### src/rtl/glitch_pulse_gen_if.sv
// glitch_pulse_gen_if: trigger, control, config and status bundle for the glitch pulse generator
interface glitch_pulse_gen_if #(
  parameter int CNT_W = 16,
  parameter int REP_W = 8
);
  logic             trigger_i;
  logic             arm_i;
  logic             abort_i;
  logic             cfg_edge_i;
  logic [CNT_W-1:0] cfg_delay_i;
  logic [CNT_W-1:0] cfg_width_i;
  logic [CNT_W-1:0] cfg_gap_i;
  logic [REP_W-1:0] cfg_repeat_i;
  logic             pulse_o;
  logic             pulse_en_o;
  logic             armed_o;
  logic             busy_o;
  logic             done_o;
  modport master (
    output trigger_i, arm_i, abort_i, cfg_edge_i, cfg_delay_i, cfg_width_i, cfg_gap_i, cfg_repeat_i,
    input  pulse_o, pulse_en_o, armed_o, busy_o, done_o
  );
  modport slave (
    input  trigger_i, arm_i, abort_i, cfg_edge_i, cfg_delay_i, cfg_width_i, cfg_gap_i, cfg_repeat_i,
    output pulse_o, pulse_en_o, armed_o, busy_o, done_o
  );
endinterface

### src/rtl/glitch_pulse_gen.sv
// glitch_pulse_gen: trigger-synchronised generator of delayed, repeated glitch pulses
module glitch_pulse_gen #(
  parameter int CNT_W       = 16,
  parameter int REP_W       = 8,
  parameter int SYNC_STAGES = 2
) (
  input  logic               clk,
  input  logic               rst_n,
  glitch_pulse_gen_if.slave  bus
);
  typedef enum logic [2:0] {IDLE, ARMED, DELAY, PULSE, GAP} state_t;
  state_t state, state_n;
  logic [SYNC_STAGES:0] sync;
  logic raw_edge, edge_q, ld, done_n, pulse_q, done_q, c_edge;
  logic [CNT_W-1:0] c_delay, c_width, c_gap, cnt, cnt_n, w_m1, g_m1;
  logic [REP_W-1:0] c_rep, rem, rem_n, n_m1;
  // top bit of sync is the edge-detect flop trailing the last synchroniser stage
  assign raw_edge = c_edge ? (sync[SYNC_STAGES] & ~sync[SYNC_STAGES-1])
                           : (sync[SYNC_STAGES-1] & ~sync[SYNC_STAGES]);
  // zero-valued width/gap/repeat behave as one
  assign w_m1 = (c_width == '0) ? '0 : c_width - CNT_W'(1);
  assign g_m1 = (c_gap == '0) ? '0 : c_gap - CNT_W'(1);
  assign n_m1 = (c_rep == '0) ? '0 : c_rep - REP_W'(1);
  always_comb begin
    state_n = state;
    cnt_n   = cnt;
    rem_n   = rem;
    ld      = 1'b0;
    done_n  = 1'b0;
    if (bus.abort_i) state_n = IDLE;
    else
      unique case (state)
        IDLE: if (bus.arm_i) begin
          ld      = 1'b1;
          state_n = ARMED;
        end
        ARMED: if (edge_q) begin
          rem_n   = n_m1;
          state_n = (c_delay == '0) ? PULSE : DELAY;
          cnt_n   = (c_delay == '0) ? w_m1 : c_delay - CNT_W'(1);
        end
        DELAY: begin
          state_n = (cnt == '0) ? PULSE : DELAY;
          cnt_n   = (cnt == '0) ? w_m1 : cnt - CNT_W'(1);
        end
        PULSE:
          if (cnt != '0) cnt_n = cnt - CNT_W'(1);
          else if (rem == '0) begin
            state_n = IDLE;
            done_n  = 1'b1;
          end else begin
            rem_n   = rem - REP_W'(1);
            cnt_n   = g_m1;
            state_n = GAP;
          end
        GAP: begin
          state_n = (cnt == '0) ? PULSE : GAP;
          cnt_n   = (cnt == '0) ? w_m1 : cnt - CNT_W'(1);
        end
        default: state_n = IDLE;
      endcase
  end
  always_ff @(posedge clk or negedge rst_n)
    if (!rst_n) begin
      state   <= IDLE;
      sync    <= '0;
      edge_q  <= 1'b0;
      cnt     <= '0;
      rem     <= '0;
      pulse_q <= 1'b0;
      done_q  <= 1'b0;
      c_edge  <= 1'b0;
      c_delay <= '0;
      c_width <= '0;
      c_gap   <= '0;
      c_rep   <= '0;
    end else begin
      state   <= state_n;
      sync    <= {sync[SYNC_STAGES-1:0], bus.trigger_i};
      edge_q  <= (state == ARMED) && raw_edge;
      cnt     <= cnt_n;
      rem     <= rem_n;
      pulse_q <= (state_n == PULSE);
      done_q  <= done_n;
      if (ld) begin
        c_edge  <= bus.cfg_edge_i;
        c_delay <= bus.cfg_delay_i;
        c_width <= bus.cfg_width_i;
        c_gap   <= bus.cfg_gap_i;
        c_rep   <= bus.cfg_repeat_i;
      end
    end
  assign bus.pulse_o    = pulse_q;
  assign bus.done_o     = done_q;
  assign bus.armed_o    = (state == ARMED);
  assign bus.busy_o     = (state != IDLE);
  assign bus.pulse_en_o = (state == DELAY) || (state == PULSE) || (state == GAP);
endmodule

### src/flat_wrapper.sv
// flat-port wrapper written by rule: the top's interface ports become plain ports
module glitch_pulse_gen_flat 
#(
  parameter int CNT_W       = 16,
  parameter int REP_W       = 8,
  parameter int SYNC_STAGES = 2
)
  (clk, rst_n, bus_trigger_i, bus_arm_i, bus_abort_i, bus_cfg_edge_i, bus_cfg_delay_i, bus_cfg_width_i, bus_cfg_gap_i, bus_cfg_repeat_i, bus_pulse_o, bus_pulse_en_o, bus_armed_o, bus_busy_o, bus_done_o);
  glitch_pulse_gen_if #(.CNT_W(CNT_W), .REP_W(REP_W)) bus_i ();
  input  logic clk;
  input  logic rst_n;
  input wire logic [$bits(bus_i.trigger_i)-1:0] bus_trigger_i;
  input wire logic [$bits(bus_i.arm_i)-1:0] bus_arm_i;
  input wire logic [$bits(bus_i.abort_i)-1:0] bus_abort_i;
  input wire logic [$bits(bus_i.cfg_edge_i)-1:0] bus_cfg_edge_i;
  input wire logic [$bits(bus_i.cfg_delay_i)-1:0] bus_cfg_delay_i;
  input wire logic [$bits(bus_i.cfg_width_i)-1:0] bus_cfg_width_i;
  input wire logic [$bits(bus_i.cfg_gap_i)-1:0] bus_cfg_gap_i;
  input wire logic [$bits(bus_i.cfg_repeat_i)-1:0] bus_cfg_repeat_i;
  output wire logic [$bits(bus_i.pulse_o)-1:0] bus_pulse_o;
  output wire logic [$bits(bus_i.pulse_en_o)-1:0] bus_pulse_en_o;
  output wire logic [$bits(bus_i.armed_o)-1:0] bus_armed_o;
  output wire logic [$bits(bus_i.busy_o)-1:0] bus_busy_o;
  output wire logic [$bits(bus_i.done_o)-1:0] bus_done_o;
  assign bus_i.trigger_i = bus_trigger_i;
  assign bus_i.arm_i = bus_arm_i;
  assign bus_i.abort_i = bus_abort_i;
  assign bus_i.cfg_edge_i = bus_cfg_edge_i;
  assign bus_i.cfg_delay_i = bus_cfg_delay_i;
  assign bus_i.cfg_width_i = bus_cfg_width_i;
  assign bus_i.cfg_gap_i = bus_cfg_gap_i;
  assign bus_i.cfg_repeat_i = bus_cfg_repeat_i;
  assign bus_pulse_o = bus_i.pulse_o;
  assign bus_pulse_en_o = bus_i.pulse_en_o;
  assign bus_armed_o = bus_i.armed_o;
  assign bus_busy_o = bus_i.busy_o;
  assign bus_done_o = bus_i.done_o;
  glitch_pulse_gen #(.CNT_W(CNT_W), .REP_W(REP_W), .SYNC_STAGES(SYNC_STAGES)) u_core (.clk(clk), .rst_n(rst_n), .bus(bus_i));
endmodule
### config.mk
export PLATFORM = ihp-sg13g2
export DESIGN_NAME = glitch_pulse_gen_flat
export DESIGN_NICKNAME = d
export VERILOG_FILES = /design/src/rtl/glitch_pulse_gen_if.sv /design/src/rtl/glitch_pulse_gen.sv /design/src/flat_wrapper.sv
export SDC_FILE = /design/constraint.sdc
export NUM_CORES = 1
export LEC_CHECK = 0
export BUFFER_PORTS_ARGS = -buffer_cell sg13g2_buf_2
export CAP_MARGIN = 20
export CORE_MARGIN = 25
export CORE_UTILIZATION = 60
export DETAILED_ROUTE_END_ITERATION = 10
export HOLD_SLACK_MARGIN = 0.02
export PLACE_DENSITY = 0.83
export REMOVE_ABC_BUFFERS = 1
export SYNTH_ARGS = -nofsm -noshare
export SYNTH_HDL_FRONTEND = slang
export SYNTH_SLANG_ARGS = --single-unit
### constraint.sdc
create_clock -name clk -period 3.1 [get_ports clk]
set_input_delay 0.155 -clock clk [delete_from_list [all_inputs] [get_ports clk]]
set_output_delay 0.155 -clock clk [all_outputs]
set_load 0.01 [all_outputs]
==> impl_metrics.py, run 1 <==
metrics = {
    "status": {
        "run_status": "finished with violations",
        "violations": "max-fanout violations",
    },
    "global_route": {
        "grt_usage": 0.0926,
        "grt_overflow_total": 0,
        "metal4_usage": 0.00559,
        "antenna_found_initial": 0,
        "gr-max-usage-layer": "Metal2",
        "grt_pass1_vias": 4811,
        "grt_util_metal2": 0.253,
        "grt_use_metal3": 0.127,
        "grt_pass1_wl_mm": 33.1,
        "grt_max_degree": 17,
    },
    "clock_network": {
        "clk_pin_slew_ns": 0.04,
        "cts-resized-gates": 0,
        "numCtsBuffers": 17,
        "clk_latency_ns": 0.35,
        "clock_path_buffers": 2,
        "h-tree-depth": 4,
        "postCtsSetupRepairBufs": 0,
        "ctsRootBufferMaster": "buf_4",
        "hold_buffers": 59,
        "cts_tree": "built",
        "numClockSinks": 90,
    },
    "floorplan": {
        "start_util": 0.621,
        "dieArea_um2": 31800,
        "die_h_um": 178,
        "io_pins": 67,
        "num_rows": 33,
        "core_area_um2": 15900,
        "tap_cells": 0,
        "die_w_um": 178,
    },
    "setup_path": {
        "crit_arrival_ns": 2.32,
        "end_kind": "flop",
        "crit_type": "reg2reg",
        "critPathRequiredTime_ns": 3.33,
        "critPathLaunchType": "flop",
        "cp_max_fo": 8,
    },
    "layout": {
        "layout_common_cells": "dfrbpq_1 (90), mux2_1 (69), buf_2 (66)",
        "drive_above_1_share": 0.129,
        "final_common_cell": "dfrbpq_1",
        "fin_nets": 784,
        "diodes": 0,
        "n_fill_cell": 663,
        "syn_to_final_growth_pct": 18.4,
        "finalInstanceArea_um2": 11700,
    },
    "yosys": {
        "synthDistinctLibCells": 34,
        "synth_area_leaders": "dfrbpq_1 (45%), mux2_1 (13%), o21ai_1 (5.4%)",
        "netlist_area_um2": 9890,
        "yosysTopAreaCell": "dfrbpq_1",
        "ys_warn_count": 1,
        "yosysSeqAreaShare": 0.446,
        "syn_inst": 585,
        "avgSynthCellArea_um2": 16.9,
        "ys_dominant_reg_cell": "dfrbpq_1",
        "synth_top_area_frac": 0.446,
        "ys_ff_latch": 90,
    },
    "worst_hold_path": {
        "hold_class": "in2async",
    },
    "drt": {
        "drt_iter0_markers": 460,
        "drt-wirelength-per-cell_um": 29.3,
        "drt-total-wl_mm": 21.3,
        "wl_metal3_mm": 8.21,
        "ant_nets": 0,
        "metal4_length_mm": 1.66,
        "drc_errors": 0,
        "wl_metal2_mm": 11.3,
        "vias": 5010,
        "first_pass_iters": 5,
        "viasPerCell": 6.90,
    },
    "place": {
        "portBuffers": 66,
        "place_congestion": 0.514,
        "pre_cts_ws_ns": 1.11,
        "place_hpwl_mm": 15.7,
        "dpl_cell_area_um2": 10300,
    },
    "power_and_ir_drop": {
        "total_power_mw": 3.49,
        "p_leak_nw": 357,
        "ir_drop_mv": 4.81,
        "pwr_density_cell_nw_per_um2": 298,
    },
    "timing": {
        "tightest_slew_ns": 0.411,
        "rsz0062_at_grt": "false",
        "fmax_mhz": 478,
        "tns_ns": 0,
        "slew_headroom": 0.836,
        "fin_worst_skew_ns": 0.00990,
        "hold_viol_final": 0,
        "final_max_slew_viol_count": 0,
        "setup_viol": 0,
        "period_minus_slack_ns": 2.09,
        "drv_fanout": 1,
        "setup_ws_ns": 1.01,
        "finalCritPeriodShare": 0.675,
    },
    "job": {
        "maxCapViolCount": 0,
    },
}
## logic make-up after synthesis
| group | count (synthesis) | share of synthesized area |
|---|---|---|
| muxes | 70 | 0.129 |
| AOI/OAI and AO/OA | 123 | 0.124 |
| xor gates and xnor gates | 29 | 0.0425 |
| and+or+nand+nor | 209 | 0.203 |
| buffers and inverters | 64 | 0.0559 |
| DFF | 90 | 0.446 |
## registers in the layout, indices dropped and copies added (netlist names)
register,count
u_core.cnt,16
u_core.state,3
u_core.c_rep,8
u_core.rem,8
u_core.c_width,16
u_core.c_delay,16
u_core.bus.done_o,1
u_core.sync,3
u_core.edge_q,1
u_core.c_edge,1
u_core.c_gap,16
u_core.bus.pulse_o,1
## layer usage
layer | share of wire | vias up
Metal1 | - | 2440
Metal5 | 0.0044 | -
Metal3 | 0.39 | 283
Metal2 | 0.53 | 2274
Metal4 | 0.078 | 13
## where the power goes
group,total (mW),internal [mW],switching (mW)
logic,0.671,0.355,0.316
clock network,0.701,0.396,0.305
registers,2.12,1.91,0.210
total,3.49,2.66,0.831
## synth_stat cells, types with 13 or more instances
master	count
nand3_1	23
nor3_1	20
a22oi_1	20
nor2_1	45
dfrbpq_1	90
nor4_1	13
a21oi_1	27
nand2_1	22
buf_1	26
nand2b_1	13
xnor2_1	19
inv_1	16
o21ai_1	59
nor2b_1	17
mux2_1	69
## per-stage QoR
step,cells,util,hold WS [ns]
after floorplan,537,-,0.184
after global placement,644,0.648,0.186
after detailed placement,644,0.648,0.188
after CTS,726,0.735,0.0424
after global routing,726,0.735,0.0305
final,726,0.735,0.0515
## critical path: stages (launching register included)
cell and delay, ns:
dfrbpq_1 0.21, nor4_1 0.39, nand3_1 0.38, nor2_1 0.13, a21o_1 0.22, buf_1 0.22, buf_1 0.22, mux2_1 0.20
## area by class of cell
cell class / instances / area [um2] / area share
clock buffers: 17 / 392 / 0.0335
multi-input cells: 431 / 4930 / 0.421
inverters: 16 / 87.1 / 0.00744
clock inverters: 6 / 32.7 / 0.00279
repair buffers: 166 / 1860 / 0.159
flip-flops and latches: 90 / 4410 / 0.376
## final timing paths
check | depth (start not counted) | start | slack, ns | endpoint
max in group asynchronous | 4 | rst_n | 2.31 | u_core.bus.done_o
min in group clk | 5 | bus_arm_i | 0.16 | u_core.bus.pulse_o
worst min register to register | 0 | u_core.sync[0] | 0.20 | u_core.sync[1]
worst max register to register | 7 | u_core.rem[1] | 1.01 | u_core.cnt[2]
worst min-delay path | 1 | rst_n | 0.05 | u_core.cnt[5]
worst max-delay path | 7 | u_core.rem[1] | 1.01 | u_core.cnt[2]
(Power assumes the default switching activity.)
==> run 2: changes to the inputs <==
--- a/config.mk
+++ b/config.mk
@@ -8,10 +8,10 @@
 export BUFFER_PORTS_ARGS = -buffer_cell sg13g2_buf_2
 export CAP_MARGIN = 20
 export CORE_MARGIN = 25
-export CORE_UTILIZATION = 60
+export CORE_UTILIZATION = 59
 export DETAILED_ROUTE_END_ITERATION = 10
 export HOLD_SLACK_MARGIN = 0.02
-export PLACE_DENSITY = 0.83
+export PLACE_DENSITY = 0.82
 export REMOVE_ABC_BUFFERS = 1
 export SYNTH_ARGS = -nofsm -noshare
 export SYNTH_HDL_FRONTEND = slang
==> constraint.sdc (replaced) <==
create_clock -name clk -period 2.1 [get_ports clk]
set_input_delay 0.105 -clock clk [delete_from_list [all_inputs] [get_ports clk]]
set_output_delay 0.105 -clock clk [all_outputs]
set_load 0.01 [all_outputs]
==> run 2 against run 1 <==
  * The run still ends with max-fanout violations unresolved
  * Combinational power rose by 47%
  * Sequential power is 48% higher
  * Routed wire length shrank 0.20%
  * Largest power group unchanged
==> impl_metrics.py, run 2 (synthesis results as in run 1) <==
metrics = {
    "status": {
        "run_status": "finished with violations",
        "violations": "max-fanout violations",
    },
    "drt": {
        "vias": 5053,
        "drc_errors": 0,
        "wl_metal3_mm": 8.40,
        "drt-total-wl_mm": 21.2,
        "metal4_length_mm": 1.85,
        "first_pass_iters": 5,
        "wl_metal2_mm": 11.0,
        "viasPerCell": 6.87,
        "drt_iter0_markers": 373,
        "drt-wirelength-per-cell_um": 28.9,
        "ant_nets": 0,
    },
    "setup_path": {
        "critPathRequiredTime_ns": 2.33,
        "crit_path_max_incr_delay_ns": 0.24,
        "crit_slowest_cell": "dfrbpq_1",
        "crit_type": "reg2reg",
        "crit_chain": "or4_1, or4_1, nor2_2, buf_1, buf_1, nand2_1, a21o_1, nand4_1, mux2_1",
        "end_kind": "flop",
        "critPathLaunchType": "flop",
        "crit_arrival_ns": 2.06,
        "cp_max_fo": 8,
    },
    "layout": {
        "drive_above_1_share": 0.132,
        "final_common_cell": "dfrbpq_1",
        "diodes": 0,
        "fin_cells": 735,
        "layout_common_cells": "dfrbpq_1 (90), mux2_1 (69), buf_2 (68)",
        "final_util": 0.736,
        "syn_to_final_growth_pct": 19.3,
        "fin_nets": 793,
    },
    "floorplan": {
        "io_pins": 67,
        "num_rows": 33,
        "tap_cells": 0,
        "die_h_um": 179,
        "die_w_um": 179,
        "core_area_um2": 16000,
        "start_util": 0.617,
        "dieArea_um2": 32200,
    },
    "place": {
        "place_congestion": 0.498,
        "place_hpwl_mm": 15.4,
        "portBuffers": 66,
        "dpl.cell_count": 651,
    },
    "global_route": {
        "antenna_found_initial": 0,
        "grt_max_degree": 17,
        "grt_pass1_wl_mm": 33.6,
        "grt_usage": 0.0915,
        "grt_overflow_total": 0,
        "grt_pass1_vias": 4958,
    },
    "timing": {
        "whs_ns": 0.105,
        "hold_viol_final": 0,
        "drv_fanout": 1,
        "fin_worst_skew_ns": 0.0113,
        "rsz0062_at_grt": "false",
        "period_minus_slack_ns": 1.83,
        "slew_headroom": 0.846,
        "fmax_mhz": 545,
        "setup_viol": 0,
        "finalCritPeriodShare": 0.873,
        "tightest_slew_ns": 0.385,
        "final_max_slew_viol_count": 0,
    },
    "power_and_ir_drop": {
        "ir_drop_mv": 4.39,
        "p_leak_nw": 360,
        "pwr_density_cell_nw_per_um2": 436,
    },
    "clock_network": {
        "cts_tree": "built",
        "numClockSinks": 90,
        "clk_latency_ns": 0.34,
        "h-tree-depth": 4,
        "ctsRootBufferMaster": "buf_4",
        "numCtsBuffers": 17,
        "clk_pin_slew_ns": 0.04,
        "clock_path_buffers": 2,
    },
    "worst_hold_path": {
        "hold_class": "in2reg",
    },
    "job": {
        "maxCapViolCount": 0,
    },
}
run 2: area by class of cell:
class	instances	area [um2]
multi-input combinational	431	4930
sequential	90	4410
timing repair buffer	175	1950
clock inverter	6	32.7
clock buffer	17	392
fill	657	4240
inverter	16	87.1
run 2: what timing repair did:
item	in CTS	in global routing
resized for setup	0	0
endpoints found under the setup margin	0	1
hold endpoints to repair	68	0
setup buffers	0	1
hold buffers	60	0
run 2: layer usage:
metal	part of all wire	track usage
Metal5	0.00085	0
Metal4	0.087	0.00666
Metal3	0.40	0.128
Metal2	0.52	0.245
run 2: path summary, 6_finish.rpt:
path / start / slack (ns) / depth (start not counted) / end
setup / recovery: u_core.cnt[9] / 0.27 / 9 / u_core.cnt[15]
hold / removal: bus_arm_i / 0.11 / 5 / u_core.bus.pulse_o
setup reg to reg: u_core.cnt[9] / 0.27 / 9 / u_core.cnt[15]
hold reg to reg: u_core.sync[0] / 0.22 / 0 / u_core.sync[1]
max in group asynchronous: rst_n / 1.17 / 4 / u_core.c_delay[12]
min in group asynchronous: rst_n / 0.36 / 2 / u_core.c_gap[2]
run 2: report_power, final:
part	internal, mW	switching, mW
registers	2.82	0.319
logic	0.528	0.459
clock network	0.583	0.440
run 2: through the flow:
step           power (mW)  instance area, um2  setup TNS [ns]  worst slack (ns)
6_report             5.15               11800               0             0.266
3_3_place_gp         3.97               10400               0             0.354
5_1_grt              5.36               11800               0             0.157
3_5_place_dp         4.03               10400               0             0.282
4_1_cts              5.12               11800               0             0.220
2_1_floorplan        3.73                9430           -1.20           -0.0819
run 2: critical path, delay by kind of cell (launching register included):
family / cells / cell delay (ns)
AND/OR/NAND/NOR: 5 / 0.85
buffers and inverters: 2 / 0.36
flip-flops: 1 / 0.24
AO/OA/AOI/OAI: 1 / 0.15
multiplexers: 1 / 0.10
==> run 3: changes to the inputs <==
--- a/config.mk
+++ b/config.mk
@@ -8,11 +8,9 @@
 export BUFFER_PORTS_ARGS = -buffer_cell sg13g2_buf_2
 export CAP_MARGIN = 20
 export CORE_MARGIN = 25
-export CORE_UTILIZATION = 59
+export CORE_UTILIZATION = 54
 export DETAILED_ROUTE_END_ITERATION = 10
-export HOLD_SLACK_MARGIN = 0.02
-export PLACE_DENSITY = 0.82
-export REMOVE_ABC_BUFFERS = 1
+export PLACE_DENSITY = 0.79
 export SYNTH_ARGS = -nofsm -noshare
 export SYNTH_HDL_FRONTEND = slang
 export SYNTH_SLANG_ARGS = --single-unit
==> constraint.sdc (replaced) <==
create_clock -name clk -period 1.5 [get_ports clk]
set_input_delay 0.075 -clock clk [delete_from_list [all_inputs] [get_ports clk]]
set_output_delay 0.075 -clock clk [all_outputs]
set_load 0.01 [all_outputs]
==> run 3 against run 2 <==
  * The run ends with max-fanout violations, negative setup slack unresolved
  * Clock power rose by 41%
  * First-iteration DRC count rose by 15%
  * Total power rose by 43%
  * Register-to-register slack got worse by 0.27 ns
  * Flip-flop and latch count did not move
  * Fmax rose by 22%
  * Clock-buffer cell count did not move
  * Worst setup slack got worse by 0.27 ns
  * Routed wire length rose by 3.7%
  * Critical endpoint is now u_core.cnt[6]
  * Largest cell class unchanged
==> impl_metrics.py, run 3 (synthesis results as in run 1) <==
metrics = {
    "clock_network": {
        "h-tree-depth": 4,
        "cts_tree": "built",
        "clk_latency_ns": 0.34,
        "clk_pin_slew_ns": 0.04,
        "clock_path_buffers": 2,
        "ctsRootBufferMaster": "buf_4",
        "numClockSinks": 90,
        "numCtsBuffers": 17,
    },
    "worst_hold_path": {
        "hold_end": "u_core.bus.pulse_o",
        "hold_class": "in2reg",
        "whs_path_depth": 5,
        "min_from": "bus_arm_i",
    },
    "layout": {
        "n_fill_cell": 769,
        "fin_cells": 821,
        "drive_above_1_share": 0.172,
        "finalInstanceArea_um2": 12600,
        "syn_to_final_growth_pct": 27.6,
        "layout_common_cells": "buf_1 (108), buf_2 (86), dfrbpq_1 (82)",
        "fin_nets": 879,
        "final_common_cell": "buf_1",
        "diodes": 0,
    },
    "power_and_ir_drop": {
        "p_leak_nw": 429,
        "ir_drop_mv": 5.28,
        "pwr_density_cell_nw_per_um2": 583,
    },
    "setup_path": {
        "crit_arrival_ns": 1.73,
        "crit_slowest_cell": "dfrbpq_2",
        "cp.buffers_inverters": 2,
        "rrSetupSlack_ns": -0.008,
        "cp_max_fo": 5,
        "crit_chain": "nor4_2, nand4_1, buf_1, nor4_2, nor3_2, buf_1, a221oi_1, a21oi_1, a21o_1",
        "critPathLaunchType": "flop",
        "crit_type": "reg2reg",
        "r2r_cells": 9,
        "end_kind": "flop",
        "reg2reg_to": "u_core.cnt[6]",
        "regToRegStartpoint": "u_core.c_gap[1]",
        "crit_path_max_incr_delay_ns": 0.19,
        "cp_top_family": "simple AND/OR/NAND/NOR gates",
        "critPathRequiredTime_ns": 1.73,
    },
    "global_route": {
        "grt_usage": 0.0866,
        "grt_max_degree": 17,
        "grt_pass1_vias": 5217,
        "antenna_found_initial": 0,
        "grt_pass1_wl_mm": 34.3,
        "grt_overflow_total": 0,
    },
    "timing": {
        "slew_headroom": 0.893,
        "whs_ns": 0.104,
        "tightest_slew_ns": 0.269,
        "rsz0062_at_grt": "true",
        "setup_ws_ns": -0.00770,
        "final_max_slew_viol_count": 0,
        "hold_viol_final": 0,
        "fmax_mhz": 663,
        "drv_fanout": 1,
        "finalCritPeriodShare": 1.01,
        "fin_worst_skew_ns": 0.00527,
        "setup_viol": 1,
        "period_minus_slack_ns": 1.51,
    },
    "drt": {
        "viasPerCell": 6.49,
        "ant_nets": 0,
        "drc_errors": 0,
        "drt-total-wl_mm": 22.0,
        "drt-wirelength-per-cell_um": 26.8,
        "first_pass_iters": 5,
        "drt_iter0_markers": 430,
        "vias": 5332,
    },
    "place": {
        "portBuffers": 66,
        "dpl_cell_area_um2": 10900,
        "dpl.cell_count": 713,
        "place_hpwl_mm": 16.6,
        "place_congestion": 0.530,
    },
    "floorplan": {
        "dieArea_um2": 34400,
        "start_util": 0.554,
        "die_w_um": 185,
        "die_h_um": 185,
        "io_pins": 67,
        "core_area_um2": 17800,
        "num_rows": 35,
        "tap_cells": 0,
    },
    "yosys": {
        "synth_fp_nets": 647,
    },
    "job": {
        "maxCapViolCount": 0,
    },
    "status": {
        "violations": "max-fanout violations, negative setup slack",
        "run_status": "finished with violations",
    },
}
## run 3: cell count changes in the layout (fill, tap and decap cells not counted), moves of 5 or more
cell | previous run | this run
dfrbpq_2 | 0 | 8
buf_2 | 68 | 86
nor4_2 | 6 | 11
dfrbpq_1 | 90 | 82
nor4_1 | 13 | 8
buf_1 | 46 | 108
## run 3: report_power, final
group | internal (mW) | switching, mW
combinational | 0.838 | 0.832
clock | 0.817 | 0.622
sequential | 3.95 | 0.296
total | 5.61 | 1.75
## run 3: how the worst max path moves through the flow
stage	startpoint	cells after the start	endpoint	slack [ns]
5_1_grt	u_core.c_delay[0]	8	u_core.cnt[7]	-0.13
4_1_cts	u_core.c_gap[4]	8	u_core.cnt[14]	0.001
6_report	u_core.c_gap[1]	9	u_core.cnt[6]	-0.008
3_3_place_gp	u_core.c_delay[4]	8	u_core.cnt[4]	0.01
2_1_floorplan	u_core.c_width[0]	10	u_core.cnt[14]	0.03
3_5_place_dp	u_core.c_delay[5]	8	u_core.cnt[7]	-0.04
## run 3: final cells by class
class | instances | area (um2) | share of cell area
clock buffer | 17 | 392 | 0.0310
clock inverter | 6 | 32.7 | 0.00259
inverter | 16 | 87.1 | 0.00690
multi-input combinational | 431 | 5020 | 0.397
sequential | 90 | 4420 | 0.350
timing repair buffer | 261 | 2670 | 0.212
## run 3: tightest hold or removal path, delay by kind of cell
kind / cells / cell delay (ns)
AO/OA/AOI/OAI: 1 / 0.09
buffers and inverters: 1 / 0.06
AND/OR/NAND/NOR: 3 / 0.18
## run 3: through the flow
step	TNS (ns)	setup WS, ns	total power [mW]	utilization
after detailed placement	-0.0385	-0.0351	5.77	0.610
after floorplan	0	0.0262	5.30	-
after CTS	0	0.000979	7.31	0.692
after global placement	0	0.0106	5.70	0.610
final	-0.00770	-0.00770	7.36	0.707
after global routing	-1.15	-0.126	7.68	0.707
## run 3: repair_timing
action / CTS / global route
pin swaps: 4 / 29
endpoints found under the hold margin: 64 / 0
endpoints found under the setup margin: 6 / 24
gates resized for setup: 3 / 29
setup buffers: 3 / 23
hold buffers: 60 / 0
cloned: 0 / 0
## run 3: layer usage
layer / track usage / vias to the layer above / routed length (um)
Metal5: 0 / - / 48
Metal4: 0.00449 / 7 / 1620
Metal3: 0.125 / 262 / 8700
Metal2: 0.230 / 2427 / 11700
Metal1: - / 2636 / -
